===== src/rtl/rs_pkg.sv =====
// Shared Reed-Solomon definitions: GF(2^8) constants, stage FSM encoding,
// default correction capacity.
package rs_pkg;

  localparam logic [7:0] GF_ALPHA           = 8'h02;
  localparam int         GF_ORDER           = 255;
  localparam int         DEFAULT_MAX_ERRORS = 16;

  typedef enum logic [1:0] {
    ST_IDLE,
    ST_INIT,
    ST_SCAN,
    ST_DONE
  } chien_state_e;

endpackage


===== src/rtl/finite_field_multiplier_mastravito.sv =====
// Combinational GF(2^8) Mastrovito multiplier; row i of reduction_matrix
// (bits [8*i +: 8]) holds x^(8+i) reduced by the field polynomial.
module finite_field_multiplier_mastravito (
  input  logic [7:0]  a,
  input  logic [7:0]  b,
  input  logic [55:0] reduction_matrix,
  output logic [7:0]  product
);

  logic [14:0] raw;

  always_comb begin
    raw = '0;
    for (int unsigned i = 0; i < 8; i++) begin
      raw = raw ^ ({7'b0, b & {8{a[i]}}} << i);
    end
    product = raw[7:0];
    for (int unsigned i = 0; i < 7; i++) begin
      if (raw[8 + i]) begin
        product = product ^ reduction_matrix[8*i +: 8];
      end
    end
  end

endmodule


===== src/rtl/chien_search.sv =====
// Chien search over all 255 nonzero GF(2^8) elements for the roots of the
// error-locator polynomial. Optional early exit: CHIEN_EARLY_EXIT_EN.
module chien_search
  import rs_pkg::*;
#(
  parameter int MAX_ERRORS = DEFAULT_MAX_ERRORS
) (
  input  logic                          clk,
  input  logic                          rst,
  input  logic                          start,
  input  logic [8*MAX_ERRORS-1:0]       error_locator_flat,
  input  logic [56:0]                   reduction_matrix,
  output logic                          busy,
  output logic                          done,
  output logic [8*MAX_ERRORS-1:0]       roots_flat,
  output logic [$clog2(MAX_ERRORS):0]   root_count,
  output logic                          fail
);

  localparam int         RCW       = $clog2(MAX_ERRORS) + 1;
  localparam logic [8:0] INIT_LAST = 9'(MAX_ERRORS - 1);
  localparam logic [8:0] SCAN_LAST = 9'(GF_ORDER);

  chien_state_e   state, state_next;
  logic [7:0]     t      [MAX_ERRORS];
  logic [7:0]     t_next [MAX_ERRORS];
  logic [7:0]     c      [MAX_ERRORS];
  logic [7:0]     roots  [MAX_ERRORS];
  logic [7:0]     x, x_next;
  logic [7:0]     c_run, c_run_next;
  logic [8:0]     cnt;
  logic [RCW-1:0] degree, deg_comb;
  logic           any_nz_comb;
  logic           lam0_zero, all_zero;
  logic [7:0]     sum;
  logic           is_root, accept, scan_final, early_exit;
  logic [55:0]    rmat;
  logic           unused_rmat_bit;

  assign rmat            = reduction_matrix[55:0];
  assign unused_rmat_bit = reduction_matrix[56];

  for (genvar k = 0; k < MAX_ERRORS; k++) begin : g_term
    finite_field_multiplier_mastravito u_term_mul (
      .a                (t[k]),
      .b                (c[k]),
      .reduction_matrix (rmat),
      .product          (t_next[k])
    );
  end

  finite_field_multiplier_mastravito u_x_mul (
    .a                (x),
    .b                (GF_ALPHA),
    .reduction_matrix (rmat),
    .product          (x_next)
  );

  finite_field_multiplier_mastravito u_const_mul (
    .a                (c_run),
    .b                (GF_ALPHA),
    .reduction_matrix (rmat),
    .product          (c_run_next)
  );

  always_comb begin
    sum         = '0;
    deg_comb    = '0;
    any_nz_comb = 1'b0;
    for (int unsigned k = 0; k < MAX_ERRORS; k++) begin
      sum = sum ^ t[k];
      if (t[k] != 8'h00) begin
        deg_comb    = RCW'(k);
        any_nz_comb = 1'b1;
      end
    end
  end

  assign is_root = (sum == 8'h00);

`ifdef CHIEN_EARLY_EXIT_EN
  assign early_exit = (degree != '0) && (root_count == degree);
`else
  assign early_exit = 1'b0;
`endif

  always_comb begin
    roots_flat = '0;
    for (int unsigned k = 0; k < MAX_ERRORS; k++) begin
      roots_flat[8*k +: 8] = roots[k];
    end
  end

  always_ff @(posedge clk or negedge rst) begin
    if (!rst) state <= ST_IDLE;
    else      state <= state_next;
  end

  // The extra SCAN cycle at cnt==255 evaluates fail from the registered
  // root_count, so the last candidate's root is already counted.
  always_comb begin
    state_next = state;
    accept     = 1'b0;
    scan_final = 1'b0;
    case (state)
      ST_IDLE, ST_DONE: begin
        if (start) begin
          accept     = 1'b1;
          state_next = ST_INIT;
        end
      end
      ST_INIT: begin
        if (cnt == INIT_LAST) state_next = ST_SCAN;
      end
      ST_SCAN: begin
        scan_final = (cnt == SCAN_LAST) || early_exit;
        if (scan_final) state_next = ST_DONE;
      end
      default: state_next = ST_IDLE;
    endcase
  end

  assign busy = (state == ST_INIT) || (state == ST_SCAN);
  assign done = (state == ST_DONE);

  always_ff @(posedge clk or negedge rst) begin
    if (!rst) begin
      for (int unsigned k = 0; k < MAX_ERRORS; k++) begin
        t[k]     <= '0;
        c[k]     <= '0;
        roots[k] <= '0;
      end
      x          <= '0;
      c_run      <= '0;
      cnt        <= '0;
      degree     <= '0;
      lam0_zero  <= 1'b0;
      all_zero   <= 1'b0;
      root_count <= '0;
      fail       <= 1'b0;
    end else if (accept) begin
      for (int unsigned k = 0; k < MAX_ERRORS; k++) begin
        t[k]     <= error_locator_flat[8*k +: 8];
        c[k]     <= '0;
        roots[k] <= '0;
      end
      x          <= 8'h01;
      c_run      <= 8'h01;
      cnt        <= '0;
      degree     <= '0;
      lam0_zero  <= (error_locator_flat[7:0] == 8'h00);
      all_zero   <= 1'b0;
      root_count <= '0;
      fail       <= 1'b0;
    end else if (state == ST_INIT) begin
      // Constants enter at the top and shift down: after MAX_ERRORS cycles
      // c[k] holds alpha^k.
      for (int unsigned k = 0; k + 1 < MAX_ERRORS; k++) begin
        c[k] <= c[k + 1];
      end
      c[MAX_ERRORS - 1] <= c_run;
      c_run    <= c_run_next;
      degree   <= deg_comb;
      all_zero <= !any_nz_comb;
      cnt      <= (cnt == INIT_LAST) ? '0 : cnt + 9'd1;
    end else if (state == ST_SCAN) begin
      if (scan_final) begin
        if (lam0_zero || all_zero || (root_count != degree)) fail <= 1'b1;
      end else begin
        if (is_root) begin
          if (root_count == RCW'(MAX_ERRORS)) begin
            fail <= 1'b1;
          end else begin
            for (int unsigned r = 0; r < MAX_ERRORS; r++) begin
              if (root_count == RCW'(r)) roots[r] <= x;
            end
            root_count <= root_count + RCW'(1);
          end
        end
        for (int unsigned k = 0; k < MAX_ERRORS; k++) begin
          t[k] <= t_next[k];
        end
        x   <= x_next;
        cnt <= cnt + 9'd1;
      end
    end
  end

endmodule

===== config.mk =====
export PLATFORM = ihp-sg13g2
export DESIGN_NAME = chien_search
export DESIGN_NICKNAME = d
export VERILOG_FILES = /design/src/rtl/rs_pkg.sv /design/src/rtl/finite_field_multiplier_mastravito.sv /design/src/rtl/chien_search.sv
export SDC_FILE = /design/constraint.sdc
export NUM_CORES = 2
export LEC_CHECK = 0
export BUFFER_PORTS_ARGS = -buffer_cell sg13g2_buf_1
export CAP_MARGIN = 20
export CORE_MARGIN = 20
export CORE_UTILIZATION = 30
export DETAILED_ROUTE_END_ITERATION = 8
export PLACE_DENSITY_LB_ADDON = 0.3
export SYNTH_ARGS = -nofsm -noshare
export SYNTH_HDL_FRONTEND = slang
export SYNTH_SLANG_ARGS = --single-unit
export TNS_END_PERCENT = 20

===== constraint.sdc =====
create_clock -name clk -period 4.1 [get_ports clk]
set_input_delay 0.205 -clock clk [delete_from_list [all_inputs] [get_ports clk]]
set_output_delay 0.205 -clock clk [all_outputs]
set_load 0.02 [all_outputs]

==> Word-level counts from Yosys, hierarchy flattened <==
Index checks and enable logic that the tools add are counted.
{ "word_totals": {"word_cells": 772, "regBits": 424, "out_inout_bits": 136, "inputBits": 188} }
{ "op_classes": {"n_bitwise": 395, "muxes": 220, "n_addsub": 2, "reduce_logical": 68, "n_eq_ne": 30} }
{ "ops": {"columns": ["cell", "n"], "rows": [
  ["128-bit two-way mux", 12],
  ["8-bit two-way mux", 148],
  ["8-bit XOR", 141],
  ["8-bit bitwise AND", 128],
  ["15-bit by 10-bit XOR with 15-bit output", 16],
  ["15-bit by 11-bit XOR with 15-bit output", 16],
  ["15-bit by 12-bit XOR with 15-bit output", 16],
  ["15-bit by 13-bit XOR with 15-bit output", 16],
  ["15-bit by 14-bit XOR with 15-bit output", 16],
  ["15-bit XOR", 16],
  ["8-bit by 9-bit XOR with 9-bit output", 16],
  ["8-bit nonzero test", 16],
  ["5-bit two-way mux", 21],
  ["6-bit AND reduction", 16],
  ["9-bit two-way mux", 5],
  ["5-bit by 4-bit equality test with 1-bit output (second input constant)", 8],
  ["2-bit nonzero test", 19],
  ["15-bit by 4-bit XOR with 15-bit output", 2],
  ["15-bit by 5-bit XOR with 15-bit output", 2],
  ["15-bit by 6-bit XOR with 15-bit output", 2],
  ["15-bit by 7-bit XOR with 15-bit output", 2],
  ["15-bit by 8-bit XOR with 15-bit output", 2],
  ["15-bit by 9-bit XOR with 15-bit output", 2],
  ["1-bit two-way mux", 29],
  ["other kinds (27)", 48]
]} }

==> Longest topological paths before layout <==
{ "depth": {"word_depth": 26, "ltp_mapped": 17, "depth_no_buf": 10} }

==> By module <==
Synthesis repeated with hierarchy kept, for this count alone.
{ "unflattened": {"cells_unflattened": 6252, "area_unflattened_um2": 81433.7} }
{ "modules_own_cells": {"columns": ["module", "area_each_um2", "instances", "cells_per_inst", "seq_area_each_um2"], "rows": [
  ["finite_field_multiplier_mastravito", 2440.4, 18, 228, 0.0],
  ["chien_search", 37507.1, 1, 2148, 20722.3]
]} }

==> Least setup slack after synthesis <==
Ideal clock, no wire load.
{ "synth_path": {"path_type": "register -> register", "startpoint": "reg cnt[0]", "endpoint": "reg roots, in the netlist roots_flat[41]", "setup_ns": 0.117, "n_path_buf": 8, "required_ns": 3.983, "synth_period_minus_slack_ns": 1.780, "path_stages_with_launch": 18, "setup_slack_ns": 2.320, "arrival_ns": 1.663, "path_cell_list": "dfrbpq_1 -> buf_8 -> and3_1 -> buf_4 -> and2_2 -> buf_8 -> and3_2 -> buf_4 -> and2_1 -> buf_8 -> and2_1 -> buf_8 -> nor2_2 -> buf_8 -> nand4_1 -> buf_8 -> mux2_1 -> and2_1"} }
{ "synth_between": {"elab_chain_len": 4} }
{ "synth_rtl": {"columns": ["element", "line_no", "rtl"], "rows": [
  ["start, declared", "chien_search.sv:31", "logic [8:0] cnt;"],
  ["start signal, assigned", "chien_search.sv:165", "cnt <= (cnt == INIT_LAST) ? '0 : cnt + 9'd1;"],
  ["start signal, assigned", "chien_search.sv:184", "cnt <= cnt + 9'd1;"],
  ["9-bit by 8-bit equality test with 1-bit output", "chien_search.sv:116", "scan_final = (cnt == SCAN_LAST) || early_exit;"],
  ["1-bit two-way mux", "chien_search.sv:105", "case (state)"],
  ["2-bit inequality test (no line)", null, null],
  ["6-bit AND reduction (no line)", null, null],
  ["end signal, assigned by index", "chien_search.sv:131", "roots[k] <= '0;"],
  ["end signal, assigned by index", "chien_search.sv:145", "roots[k] <= '0;"],
  ["end signal, assigned by index", "chien_search.sv:175", "if (root_count == RCW'(r)) roots[r] <= x;"],
  ["end, declared", "chien_search.sv:28", "logic [7:0] roots [MAX_ERRORS];"]
]} }
No other way between the ends.
A chain may end at the register's enable or synchronous reset.

==> Worst setup path in the final report <==
{ "layout_path": {"startpoint": "reg t[13] in the netlist's numbering", "endpoint": "reg roots, in the netlist roots_flat[32]"} }
{ "layout_between": {"elab_chain_len": 5} }
{ "layout_rtl": {"columns": ["element", "line_no", "rtl"], "rows": [
  ["start, declared", "chien_search.sv:25", "logic [7:0] t [MAX_ERRORS];"],
  ["start signal, assigned by index", "chien_search.sv:143", "t[k] <= error_locator_flat[8*k +: 8];"],
  ["start signal, assigned by index", "chien_search.sv:181", "t[k] <= t_next[k];"],
  ["8-bit XOR (2 in a row)", "chien_search.sv:71", "sum = sum ^ t[k];"],
  ["8-bit logical NOT", "chien_search.sv:79", "assign is_root = (sum == 8'h00);"],
  ["2-bit nonzero test (no line)", null, null],
  ["6-bit AND reduction (no line)", null, null]
]} }
No other way between the ends.

==> metrics <==
vias per cell 6.330; cts bufs inserted 63; clk_skew 0.01824 ns; core area 263600 um^2; Seq/Total Area, Yosys 25.87%; Fmax 323.3 MHz; post_cts resized 0; first-pass GRT wire length 356200 um; 1st-iter DRT viols 3066; worst skew pair latency 0.33 ns; clock slew seen by the registers of the worst setup and hold paths 0.03 ns; post-synthesis cell area 80100 um^2; residual DRC count 0; H-tree depth 3; worst-margin pin slew 0.7496 ns; Synthesis Warnings 1; Crit Path Max Fanout 8; Layout area overhead 4.342%; tapcell count 0; starting density of the core 30.39%; Clock Tree Root buf_16; post-synth top area share 27.49%; routed length on Metal2 118100 um; HPWL after detailed placement 203100 um; most frequent cells after synthesis nand2_1 (1992), xnor2_1 (1517), dfrbpq_1 (423); TritonCTS Sinks 423; Setup-failing EPs final 0; Top Ports 324; area taken by multi-input logic gates 52070 um^2; layout cell share with drive strength beyond 1 1.469%; WS Path Type flip-flop to flip-flop; period utilisation layout 75.44%; gr usage total 10.38%; filler cell count 17750; Sequential cell area 20720 um^2; biggest area consumer among synthesized cells xnor2_1; full die area 309900 um^2; startpoint types flip-flop; status completed; Synth area leaders xnor2_1 (27%), dfrbpq_1 (26%), nand2_1 (18%), xor2_1 (5.4%), o21ai_1 (3.4%); DR WL Metal4 15400 um; ys flop type dfrbpq_1; Die W 556.7 um; initial antenna violation count 4; synthesized area per cell 13.10 um^2; Row Count 135; max-fanout violation count 0; Slew headroom 70.11%; #FFs+latches synth 423; Antenna Nets Post-Route 0; CP endpoint kind flip-flop; Pre-Repair DR Iteration Count 5; WL Metal3 123100 um; vias post-DR 40950; CTS tree built; Synth Net Count 6303; data required time of the critical path 4.30 ns; unique cell type count in the Yosys netlist 33; Remaining Overflow, GRT 0; pin count of the biggest net entering global routing 9; routed length per placed instance 39.77 um; RSZ-0062 raised after global routing no; setup TNS 0 ns; post-layout min period 3.093 ns; Worst Hold Class primary input to flip-flop; CTS Buffer Depth 3; max-cap viol count 0; Final Hold Viols 0; placer congestion estimate 0.5517; Routed WL 257300 um; Ant. Diodes 0; Mapped Cells 6115; top-count cell post-synth nand2_1; IO Port Bufs 322; Die Span Y 556.7 um; CP arrival 3.29 ns; vias in the first global route 39940; Final Max Slew Viols 0; Layout Nets 6653
## critical path: stages, from the launching register on
cell	delay, ns
dfrbpq_1	0.26
xnor2_1	0.24
xnor2_1	0.34
xnor2_1	0.18
xnor2_1	0.11
nor4_2	0.35
nand3_1	0.61
nor3_2	0.54
mux2_1	0.27
and2_1	0.08
## final cells by class
type	count	area share (%)
multi-input cells	4874	62.31
clock buffers	66	3.556
clock inverters	3	0.02605
inverters	138	0.8988
flip-flops and latches	423	24.79
repair buffers	965	8.419
## cells in the final DEF, fill, tap and decap left out, types with 132 or more instances in the layout
cell type / instances
dfrbpq_1: 423
and2_1: 188
xnor2_1: 1517
nand3_1: 168
buf_1: 957
xor2_1: 300
inv_1: 140
nand2_1: 1992
o21ai_1: 300
mux2_1: 132
## cell families after synthesis
| logic type | Yosys count | synth area share [%] |
|---|---|---|
| AOI/OAI and AO/OA | 445 | 5.293 |
| xor gates and xnor gates | 1817 | 32.93 |
| buffers and inverters | 818 | 9.118 |
| DFF | 423 | 25.87 |
| muxes | 132 | 2.990 |
| and+or+nand+nor | 2480 | 23.80 |
## layer usage
metal	vias to the layer above	track usage, %	part of all wire, %
Metal1	19740	-	-
Metal5	-	0	0.27
Metal4	66	0.5862	6.0
Metal3	1581	17.97	48
Metal2	19560	23.46	46
## metrics by stage
stage / setup WS [ns] / cells / utilization, % / hold WS, ns / cell area, um^2
finish: 1.007 / 6469 / 31.71 / 0.07230 / 83580
global route: 0.8112 / 6469 / 31.71 / 0.001620 / 83580
CTS: 1.036 / 6469 / 31.71 / 0.003621 / 83580
detailed placement: 1.026 / 6399 / 30.57 / 0.2798 / 80570
global placement: 1.057 / 6399 / 30.57 / 0.2774 / 80570
floorplan: 2.320 / 6115 / - / 0.2650 / 80100
## sequential cells by signal (all words and copies together) (netlist names)
signal	cells
all_zero	1
c	128
c_run	8
cnt	9
degree	4
fail	1
lam0_zero	1
root_count	5
roots_flat	128
state	2
t	128
x	8
## what timing repair did
item / CTS / global route
setup buffers: 0 / 0
endpoints found under the hold margin: 1 / 0
hold buffers: 1 / 0
setup endpoints to repair: 0 / 0
## final timing paths
kind                                    startpoint        endpoint  slack, ns  depth (start not counted)
hold / removal             error_locator_flat[102]           t[30]       0.07                          2
setup reg to reg                             t[13]  roots_flat[32]       1.01                          9
hold reg to reg                           c_run[1]        c_run[1]       0.28                          2
setup / recovery                             t[13]  roots_flat[32]       1.01                          9
max in group asynchronous                      rst           t[76]       2.38                          5
min in group asynchronous                      rst          t[127]       0.65                          1
Power is left out: the tool's default activity adds up to more than one toggle a clock period on the data nets, which glitch-free logic cannot reach.
